===== config.mk =====
export PLATFORM = asap7
export DESIGN_NAME = writeback_stage
export DESIGN_NICKNAME = d
export VERILOG_FILES = /design/src/rtl/pipeline_pkg.sv /design/src/rtl/retire_counter.sv /design/src/rtl/writeback_stage.sv
export SDC_FILE = /design/constraint.sdc
export NUM_CORES = 1
export LEC_CHECK = 0
export BUFFER_PORTS_ARGS = -buffer_cell BUFx2_ASAP7_75t_R
export CORE_MARGIN = 0.75
export CORE_UTILIZATION = 48
export CORNER = WC
export CTS_CLUSTER_DIAMETER = 50
export DETAILED_ROUTE_END_ITERATION = 12
export GPL_TIMING_DRIVEN = 0
export PLACE_DENSITY = 0.95
export SLEW_MARGIN = 30
export SYNTH_ARGS = -nofsm -noshare
export SYNTH_HDL_FRONTEND = slang
export SYNTH_HIERARCHICAL = 1
export SYNTH_MINIMUM_KEEP_SIZE = 0
export SYNTH_SLANG_ARGS = --single-unit

===== constraint.sdc =====
# times in ps, capacitances in fF
create_clock -name clk -period 810 [get_ports clk]
set_input_delay 40.5 -clock clk [delete_from_list [all_inputs] [get_ports clk]]
set_output_delay 40.5 -clock clk [all_outputs]
set_load 0.5 [all_outputs]

===== src/rtl/pipeline_pkg.sv =====
// Shared pipeline definitions: default data/register-index widths and the writeback FSM states.
package pipeline_pkg;
  localparam int DATA_WIDTH = 16;
  localparam int ADDR_WIDTH = 3;

  typedef enum logic {
    WB_RUN    = 1'b0,
    WB_HALTED = 1'b1
  } wb_state_t;
endpackage


===== src/rtl/retire_counter.sv =====
// 16-bit wrapping retired-instruction counter; advances by one on every cycle inc is high.
module retire_counter (
  input  logic        clk,
  input  logic        rst,
  input  logic        inc,
  output logic [15:0] count
);
  logic [15:0] count_q;
  logic [15:0] count_d;

  always_comb begin
    count_d = count_q;
    if (inc) count_d = count_q + 16'd1;
  end

  always_ff @(posedge clk or posedge rst) begin
    if (rst) count_q <= '0;
    else     count_q <= count_d;
  end

  assign count = count_q;
endmodule


===== src/rtl/writeback_stage.sv =====
// Writeback stage: MEM/WB register, ALU/load select, one-cycle register-file strobe, halt FSM.
// Optional retired-instruction counter enabled by defining WB_RETIRE_COUNT_EN.
module writeback_stage
  import pipeline_pkg::*;
#(
  parameter int DATA_WIDTH = pipeline_pkg::DATA_WIDTH,
  parameter int ADDR_WIDTH = pipeline_pkg::ADDR_WIDTH
) (
  input  logic                  clk,
  input  logic                  rst,
  input  logic                  mem_valid,
  output logic                  wb_ready,
  input  logic                  mem_reg_write,
  input  logic                  mem_to_reg,
  input  logic                  mem_halt,
  input  logic [ADDR_WIDTH-1:0] mem_dest,
  input  logic [DATA_WIDTH-1:0] mem_alu_result,
  input  logic [DATA_WIDTH-1:0] mem_read_data,
  input  logic                  stall,
  input  logic                  flush,
  output logic                  write_enable,
  output logic [ADDR_WIDTH-1:0] write_address,
  output logic [DATA_WIDTH-1:0] write_data,
  output logic                  fwd_valid,
  output logic [ADDR_WIDTH-1:0] fwd_address,
  output logic [DATA_WIDTH-1:0] fwd_data,
  output logic                  halted
`ifdef WB_RETIRE_COUNT_EN
  ,
  output logic [15:0]           retire_count
`endif
);
  wb_state_t             state_q, state_d;
  logic                  we_q, we_d;
  logic [ADDR_WIDTH-1:0] addr_q, addr_d;
  logic [DATA_WIDTH-1:0] data_q, data_d;
  logic                  accept;

  assign wb_ready = (state_q == WB_RUN) && !stall;
  assign accept   = mem_valid && wb_ready && !flush;

  // Bubbles clear only the strobe; address/data hold so the port does not toggle needlessly.
  always_comb begin
    state_d = state_q;
    we_d    = 1'b0;
    addr_d  = addr_q;
    data_d  = data_q;
    if (accept) begin
      we_d   = mem_reg_write;
      addr_d = mem_dest;
      data_d = mem_to_reg ? mem_read_data : mem_alu_result;
      if (mem_halt) state_d = WB_HALTED;
    end
  end

  always_ff @(posedge clk or posedge rst) begin
    if (rst) begin
      state_q <= WB_RUN;
      we_q    <= 1'b0;
      addr_q  <= '0;
      data_q  <= '0;
    end else begin
      state_q <= state_d;
      we_q    <= we_d;
      addr_q  <= addr_d;
      data_q  <= data_d;
    end
  end

  assign write_enable  = we_q;
  assign write_address = addr_q;
  assign write_data    = data_q;
  assign fwd_valid     = we_q;
  assign fwd_address   = addr_q;
  assign fwd_data      = data_q;
  assign halted        = (state_q == WB_HALTED);

`ifdef WB_RETIRE_COUNT_EN
  retire_counter u_retire_counter (
    .clk   (clk),
    .rst   (rst),
    .inc   (accept),
    .count (retire_count)
  );
`endif
endmodule


# == Word-level counts from Yosys, hierarchy flattened ==
# Index checks and enable logic that the tools add are counted.
# word_totals
elab_cells,13
register_bits,21
mem_bits_rw,0
romBits,0
mem_count,0
latch_bits,0
# op_classes
magnitude_cmp,0
n_mul,0
n_addsub,0
bitwise_logic,1
eq_ne,0
shift,0
muxes,2
div,0
reduce_logical,6
# op_table
operator,count
$mux W16,1
$logic_and A1 B1 Y1,3
$logic_not A1 Y1,2
$reduce_and A2 Y1,1
$mux W1,1
$not A1 Y1,1

# == Logic depth before layout (Yosys ltp) ==
# Gate-level depths: netlist (run 1).
# logic_depth
depth_word,5
mapped_depth,5
mapped_depth_nobuf,4

# == Least setup slack after synthesis (run 1) ==
# No wires, ideal clock.
# synth_timing
kind,register to register
from,register state_q (netlist: halted)
to,register data_q[10] (netlist: fwd_data[10])
path_slack_ps,508.8
setup_time_ps,37.1
path_stages_with_launch,5
n_path_buf,1
t_arrival_ps,264.1
period_less_slack_ps,301.2
cell_sequence,DFFASRHQNx1 > AND4x2 > BUFx2 > OA211x2 > AOI21x1
# synth_via
elab_chain_len,4
# synth_rtl
element,line,rtl
from (decl),writeback_stage.sv:33,"wb_state_t state_q, state_d;"
from (signal assigned),writeback_stage.sv:63,state_q <= state_d;
$not A1 Y1,writeback_stage.sv:39,assign wb_ready = (state_q == WB_RUN) && !stall;
$logic_and A1 B1 Y1,writeback_stage.sv:39,
$logic_and A1 B1 Y1 (2 in a row),writeback_stage.sv:40,assign accept = mem_valid && wb_ready && !flush;
to (signal assigned),writeback_stage.sv:66,data_q <= data_d;
to (decl),writeback_stage.sv:36,"logic [DATA_WIDTH-1:0] data_q, data_d;"
# Every way passes these cells.
# A chain may end at the register's enable or synchronous reset.

# == Final worst setup path (run 1) ==
# Same ends and word-level chain as after synthesis.

==> results of run 1 <==
[sequential cells by signal, summed over array words and instances (netlist names)]
name / flops
fwd_data: 16
fwd_address: 3
fwd_valid: 1
halted: 1
[cells in the final DEF, fill, tap and decap left out]
cell type | Yosys | routed
AND2x2 | 2 | 2
AND4x2 | 1 | 1
AO21x1 | 1 | 1
AOI21x1 | 16 | 16
BUFx10 | 0 | 1
BUFx12f | 1 | 1
BUFx2 | 24 | 114
BUFx3 | 1 | 1
BUFx6f | 1 | 1
DFFASRHQNx1 | 21 | 21
INVx1 | 40 | 39
INVx2 | 0 | 1
INVx4 | 1 | 1
NAND2x1 | 16 | 16
OA211x2 | 16 | 16
OA21x2 | 3 | 3
OR2x2 | 3 | 3
OR4x1 | 1 | 1
TIEHIx1 | 1 | 21
[cells by family (layout without fill, tap and decap cells)]
| family | Yosys count | after routing |
|---|---|---|
| buffers and inverters | 68 | 159 |
| flip-flops | 21 | 21 |
| other | 1 | 21 |
| AO/OA/AOI/OAI | 36 | 36 |
| AND/OR/NAND/NOR | 23 | 23 |
[critical path: cells and delay by family, from the launching register on]
| family | cells | cell delay (ps) |
|---|---|---|
| and+or+nand+nor | 1 | 44 |
| buffers and inverters | 1 | 44 |
| AOI/OAI and AO/OA | 2 | 83 |
| DFF | 1 | 125 |
[final cells by class]
cell class,count,area [µm²]
Multi-Input combinational cell,59,6.18
Inverter,41,1.85
Buffer,27,2.25
Tap cell,44,1.28
Tie cell,21,0.919
Timing Repair Buffer,87,6.34
Fill cell,208,9.36
Sequential cell,21,7.96
Clock buffer,4,0.423
[power by group through the flow]
| stage | Combinational [mW] | Sequential (mW) | Clock, mW |
|---|---|---|---|
| final | 0.0385 | 0.0368 | 0.0142 |
| after global routing | 0.0410 | 0.0374 | 0.0149 |
| after CTS | 0.0389 | 0.0369 | 0.0143 |
| after detailed placement | 0.0387 | 0.0375 | 0 |
| after global placement | 0.0380 | 0.0375 | 0 |
| after floorplan | 0.0201 | 0.0369 | 0 |
[per-layer routing]
layer | up-vias | share of wire (%)
M4 | 46 | 10
M7 | - | 0
M6 | 0 | 0
M1 | 634 | -
M3 | 108 | 47
M5 | 0 | 8.5
M2 | 778 | 34
[through the flow]
step                      cell area [µm²]  utilization [%]  total power, mW
after floorplan                      19.1                -           0.0570
after global placement               26.6             72.6           0.0755
after detailed placement             26.6             72.6           0.0763
after CTS                            27.2             74.4           0.0901
after global routing                 27.2             74.4           0.0933
final                                27.2             74.4           0.0895
[timing repair]
action	in CTS	in global routing
hold buffers	3	0
setup endpoints to repair	0	0
hold endpoints to repair	23	0
[how the worst max path moves through the flow]
stage                     depth (start not counted)                        to               start  slack [ps]
final                                             4  fwd_data[10]$_DFFE_PP0P_  halted$_DFFE_PP0P_         485
after global routing                              4  fwd_data[10]$_DFFE_PP0P_  halted$_DFFE_PP0P_         475
after CTS                                         4  fwd_data[10]$_DFFE_PP0P_  halted$_DFFE_PP0P_         483
after detailed placement                          4   fwd_data[8]$_DFFE_PP0P_  halted$_DFFE_PP0P_         493
after global placement                            4  fwd_data[11]$_DFFE_PP0P_  halted$_DFFE_PP0P_         496
after floorplan                                   4  fwd_data[10]$_DFFE_PP0P_  halted$_DFFE_PP0P_         509
==> summary.md, run 1 <==
| Metric | Value |
|---|---|
| Status | completed |
| Top FF cell, synth | DFFASRHQNx1 |
| Worst-path clk slew | 55 ps |
| Critical path peak fanout | 10 |
| Rows | 22 |
| DRT M2 WL | between 100 and 150 µm |
| Gr usage total | roughly 8.3% |
| Sw Pwr | 0.0263 mW |
| Worst setup margin | 485 ps |
| Commonest cells in the netlist | INVx1 (40), BUFx2 (24), DFFASRHQNx1 (21) |
| Clock sink count | 21 |
| RSZ-0062 raised after global routing | no |
| WHS Endpoint | fwd_data[4]$_DFFE_PP0P_ |
| Fin crit share | approximately 40% |
| Largest family of logic cells by synthesized area | compound AO/OA/AOI/OAI gates |
| Mean post-synth cell area | roughly 0.12 µm² |
| Core Region | between 30 and 40 µm² |
| Iter 0 DRT Violations | 11 |
| Max VDD drop | about 1100 µV |
| CP required | 852 ps |
| Initial core utilization | 50.0% |
| Synthesis-to-layout area growth | 48.9% |
| Grt ovf | 0 |
| Switching Fraction | approximately 29% |
| Residual DRC | 0 |
| Die area | just under 60 µm² |
| Synth warnings | 32 |
| Ys async rst share | 100% |
| Critical-path top delay cell | DFFASRHQNx1 |
| Setup TNS | 0 ps |
| Post-synthesis compound-gate area fraction | between 20% and 30% |
| Synth cell types | 17 |
| Cell taking the most area after synthesis | DFFASRHQNx1 |
| Clock Skew | roughly 6.4 ps |
| Hold WS | between 15 and 20 ps |
| RR Startpoint | halted$_DFFE_PP0P_ |
| Hold crit path type | input pin to flop |
| #FFs+latches synth | 21 |
| Static Leak | roughly 280 nW |
| Antenna Nets Post-Route | 0 |
| Placer Congestion | roughly 0.5 |
| M4 Wirelength | approximately 39 µm |
| Drt wl/cell | 1.24 µm |
| Setup CP Type | flop to flop |
| Routed WL | between 300 and 400 µm |
| Register area share after synthesis | between 40 and 50% |
| Post-synthesis adder-cell area fraction | 0% |
| Synth Cell Area | 18.3 µm² |
| TritonCTS clock tree | built |
| WP data arrival | 367 ps |
| GR Util M4 | 3.66% |
| CP cell instances | AND4x2, BUFx2, OA211x2, AOI21x1 |
| Worst slack, placed | 493 ps |
| Pre-Repair DR Iteration Count | 4 |
| Synth top area cells | DFFASRHQNx1 (44%), AOI21x1 (10%), OA211x2 (10%) |
| Int Power | about 0.063 mW |
| R2R depth | 4 |
| Worst R2R Setup Slack | 485 ps |
| Via count | about 1600 |
| GR Util M2 | between 15 and 20% |
| GR Util M3 | roughly 17% |
| Setup violations, final | 0 |
| Root buffer cell | BUFx2 |
| PwrDens | around 3300 mW/mm² |
| Hold Crit Start | mem_alu_result[4] |
| DP Cell Count | about 300 |
| Most used routing layer | M3 |
| Crit. End Element | flop |
| Vias in the first global route | 1585 |
| Worst reg2reg path endpoint | fwd_data[10]$_DFFE_PP0P_ |
| Max incr delay on CP | approximately 130 ps |
| Most frequent cell after synthesis | INVx1 |
| Synth Instances | approximately 150 |
| Fmax | about 3.1 GHz |
| WHS Path Cells | 4 |
| Antenna diode count | 0 |
| Worst slew pin tran | 135 ps |
| Final Hold Viols | 0 |
| Non-Filler Instances | 304 |
| Crit path time final | ~320 ps |
| Critical path startpoint category | flop |
| Clock Power Share | approximately 16% |
| Resized cells post-CTS | 0 |
| Maxcap violations | 0 |
| Largest net degree at the start of global routing | 22 |
| Input/output buffers | 84 |
| Post-synthesis simple-gate area fraction | 11.3% |
| Die width | approximately 7.7 µm |
| XOR/XNOR share of the synthesized area | 0% |
| HPWL Detailed | 316 µm |
| WL M3 | approximately 180 µm |
| Logic pwr share | a little over two fifths |
| Worst-Skew Late Latency | 69 ps |
| Layout cell share with drive strength beyond 1 | ~56% |
| Max_slew headroom | between 50 and 60% |
| Max-slew violations | 0 |
| CTS buffer count | 3 |
| Vias per cell | about 5 |
| # IOs | 85 |
| Yosys top cell area share | a little over two fifths |
| Clock Tree Buf Depth | 2 |
| CTS H-tree depth | 1 |
| First-pass GRT wire length | around 630 µm |
| Die height | between 7 and 8 µm |
| Share of power burned in registers | around 41% |
| Postcts setup bufs | 0 |
| Final #Nets | 304 |
(Power assumes the default switching activity.)
==> run 2, diff against run 1 <==
--- a/config.mk
+++ b/config.mk
@@ -5,14 +5,15 @@
 export SDC_FILE = /design/constraint.sdc
 export NUM_CORES = 1
 export LEC_CHECK = 0
+export ABC_AREA = 1
 export BUFFER_PORTS_ARGS = -buffer_cell BUFx2_ASAP7_75t_R
 export CORE_MARGIN = 0.75
-export CORE_UTILIZATION = 48
+export CORE_UTILIZATION = 47
 export CORNER = WC
 export CTS_CLUSTER_DIAMETER = 50
 export DETAILED_ROUTE_END_ITERATION = 12
 export GPL_TIMING_DRIVEN = 0
-export PLACE_DENSITY = 0.95
+export PLACE_DENSITY = 0.91
 export SLEW_MARGIN = 30
 export SYNTH_ARGS = -nofsm -noshare
 export SYNTH_HDL_FRONTEND = slang
==> constraint.sdc (replaced) <==
# times in ps, capacitances in fF
create_clock -name clk -period 340 [get_ports clk]
set_input_delay 17 -clock clk [delete_from_list [all_inputs] [get_ports clk]]
set_output_delay 17 -clock clk [all_outputs]
set_load 0.5 [all_outputs]
==> summary.md, run 2 <==
| Metric | Value |
|---|---|
| Fmax | 3.15 GHz (+2.4%) |
| Setup violations, final | 0 (unchanged) |
| Rows | 24 (+9.1%) |
| Worst slew pin tran | 144 ps (+9.20 ps) |
| Synth top area cells | DFFASRHQNx1 (38%), OAI21x1 (30%), INVx1 (8.9%) |
| Status | completed |
| Resized cells post-CTS | 0 (unchanged) |
| Max_slew headroom | 55.0% (-2.9 points) |
| Crit path time final | 317 ps (-7.73 ps) |
| Residual DRC | 0 (unchanged) |
| RSZ-0062 raised after global routing | no |
| Clock sink count | 21 (unchanged) |
| CTS buffer count | 3 (unchanged) |
| #FFs+latches synth | 21 (unchanged) |
| Clock Skew | 5.83 ps (-0.546 ps) |
| Static Leak | 447 nW (+59%) |
| Iter 0 DRT Violations | 7 (-4) |
| RR Startpoint | halted$_DFFE_PP0P_ |
| Drt wl/cell | 1.35 µm (+9.1%) |
| Synthesis-to-layout area growth | 64.4% |
| # IOs | 85 (unchanged) |
| XOR/XNOR share of the synthesized area | 0% (unchanged) |
| HPWL Detailed | 364 µm (+15%) |
| Worst R2R Setup Slack | 23 ps (-462 ps) |
| Commonest non-fill, non-tap cell in the layout | BUFx2 |
| Util after Layout | 80.4% (+6.0 points) |
| Largest family of logic cells by synthesized area | compound AO/OA/AOI/OAI gates |
| Synth Instances | 171 (+15%) |
| WHS Path Cells | 6 (+2) |
| Worst reg2reg path endpoint | fwd_data[0]$_DFFE_PP0P_ |
| Register area share after synthesis | 37.5% (-6.0 points) |
| Grt ovf | 0 (unchanged) |
| Largest net degree at the start of global routing | 22 (unchanged) |
| Post-synthesis compound-gate area fraction | 30.2% (+7.7 points) |
| Clock Tree Buf Depth | 2 (unchanged) |
| Synth warnings | 32 (unchanged) |
| Placer Congestion | 0.498 (+0.95%) |
| Via count | 2008 (+28%) |
| Hold crit path type | input pin to flop |
| Antenna Nets Post-Route | 0 (unchanged) |
| Fillers | 195 (-6.3%) |
| Final #Nets | 391 (+29%) |
| Mean post-synth cell area | 0.124 µm² (+1.2%) |
| Hold Crit Start | mem_read_data[0] |
| Max VDD drop | 1270 µV (+13%) |
| Top FF cell, synth | DFFASRHQNx1 |
| Yosys top cell area share | 37.5% (-6.0 points) |
| Maxcap violations | 0 (unchanged) |
| Commonest cells in the netlist | OAI21x1 (55), INVx1 (43), BUFx2 (21), DFFASRHQNx1 (21), NAND2x1 (16) |
| Synth Cell Area | 21.2 µm² (+16%) |
| Pre-Repair DR Iteration Count | 2 (-2) |
| Gr usage total | 10.4% (+2.1 points) |
| First-pass GRT wire length | 885 µm (+41%) |
| Setup CP Type | flop to flop |
| PwrDens | 3000 mW/mm² (-8.7%) |
| Most frequent cells in the layout | BUFx2 (177), OAI21x1 (55), INVx1 (42) |
| Vias per cell | 5.08 (-1.3%) |
| Synth cell types | 13 (-4) |
| Die area | 67.5 µm² (+15%) |
| Fin crit share | 93.3% (+53 points) |
| Routed WL | 533 µm (+42%) |
| Initial core utilization | 48.9% (-1.1 points) |
| Die height | 8.22 µm (+7.2%) |
| CP required | 385 ps (-467 ps) |
| Most frequent cell after synthesis | OAI21x1 |
| Vias in the first global route | 2067 (+30%) |
| WP data arrival | 362 ps (-5 ps) |
| Area of the multi-input gates | 8.57 µm² (+39%) |
| Input/output buffers | 83 (-1.2%) |
| Sequential Area | 7.96 µm² (unchanged) |
| Post-synthesis adder-cell area fraction | 0% (unchanged) |
| Crit. End Element | flop |
| TritonCTS clock tree | built |
| CTS H-tree depth | 1 (unchanged) |
| Critical path startpoint category | flop |
| Layout cell share with drive strength beyond 1 | 55.0% (-0.73 points) |
| Post-synthesis simple-gate area fraction | 10.2% (-1.1 points) |
| Worst-path clk slew | 55 ps (about the same) |
| Antenna diode count | 0 (unchanged) |
| Worst-Skew Late Latency | 70 ps (about the same) |
| Critical path peak fanout | 9 (-1) |
| Setup TNS | 0 ps (unchanged) |
| Die width | 8.22 µm (+7.2%) |
| Cell taking the most area after synthesis | DFFASRHQNx1 |
| Core Region | 43.4 µm² (+19%) |
| Root buffer cell | BUFx2 |
| R2R depth | 4 (unchanged) |
| Max-slew violations | 0 (unchanged) |
| Final Hold Viols | 0 (unchanged) |
| WHS Endpoint | fwd_data[0]$_DFFE_PP0P_ |
| Ys async rst share | 100% (unchanged) |
| Max reg flops | 16 (unchanged) |
==> run 2: cell types whose count changed in the layout (fill, tap and decap cells not counted), sizes merged, moves of 16 or more <==
cell,previous run,this run
AOI21,16,0
BUF,118,184
OA211,16,0
OAI21,0,55
==> run 2: metrics by stage <==
stage               power, mW  hold slack [ps]  cells  area, µm²  worst slack [ps]
floorplan              0.0563             18.7    191       22.1              31.0
global placement       0.0679             45.8    322       29.5              17.4
detailed placement     0.0685             47.9    322       29.6              13.2
CTS                     0.104             2.90    389       34.4              6.60
global route            0.109             4.71    395       34.9              16.7
finish                  0.105             4.97    395       34.9              22.9
==> run 2: layout make-up <==
| cell class | count | share of cell area, % |
|---|---|---|
| flip-flops and latches | 21 | 22.8 |
| repair buffers | 152 | 31.8 |
| inverters | 44 | 5.69 |
| well taps | 48 | 4.01 |
| multi-input cells | 77 | 24.6 |
| tie cells | 21 | 2.63 |
| clock buffers | 4 | 0.836 |
| plain buffers | 28 | 7.65 |
==> run 2: report_power, final <==
group          internal [mW]  switching (mW)  leakage (nW)
clock                0.00934          0.0173          3.77
combinational         0.0216          0.0194           403
sequential            0.0362        0.000444          40.9
==> run 2: metal layers <==
layer	global-route usage, %	wire, µm	vias to the layer above
M7	0	0	-
M1	-	-	826
M3	23.4	281	124
M4	3.75	50	47
M5	4.27	35	0
M6	0	0	0
M2	18.8	165	1011
==> run 2: worst max-delay path by stage <==
stage	start	to	slack, ps	cells past startpoint
5_1_grt	halted$_DFFE_PP0P_	fwd_data[0]$_DFFE_PP0P_	17	4
2_1_floorplan	halted$_DFFE_PP0P_	fwd_data[14]$_DFFE_PP0P_	31	4
3_3_place_gp	halted$_DFFE_PP0P_	fwd_data[14]$_DFFE_PP0P_	17	4
4_1_cts	halted$_DFFE_PP0P_	fwd_data[13]$_DFFE_PP0P_	7	4
3_5_place_dp	halted$_DFFE_PP0P_	fwd_data[8]$_DFFE_PP0P_	13	4
6_report	halted$_DFFE_PP0P_	fwd_data[0]$_DFFE_PP0P_	23	4
==> run 2: cell families (layout without fill, tap and decap cells) <==
kind of cell           after synthesis  count (layout)
other                                1              21
DFF                                 21              21
AOI/OAI and AO/OA                   55              55
buffers and inverters               72             228
and+or+nand+nor                     22              22
==> run 2: critical path, stage by stage, from the launching register on <==
cell and delay (ps):
DFFASRHQNx1 140, NAND2x2 64, BUFx2 51, OAI21x1 18, OAI21x1 15
==> run 2: what timing repair did <==
item,in CTS,in global routing
hold buffers,63,0
setup endpoints to repair,0,5
setup buffers,0,6
endpoints found under the hold margin,42,0
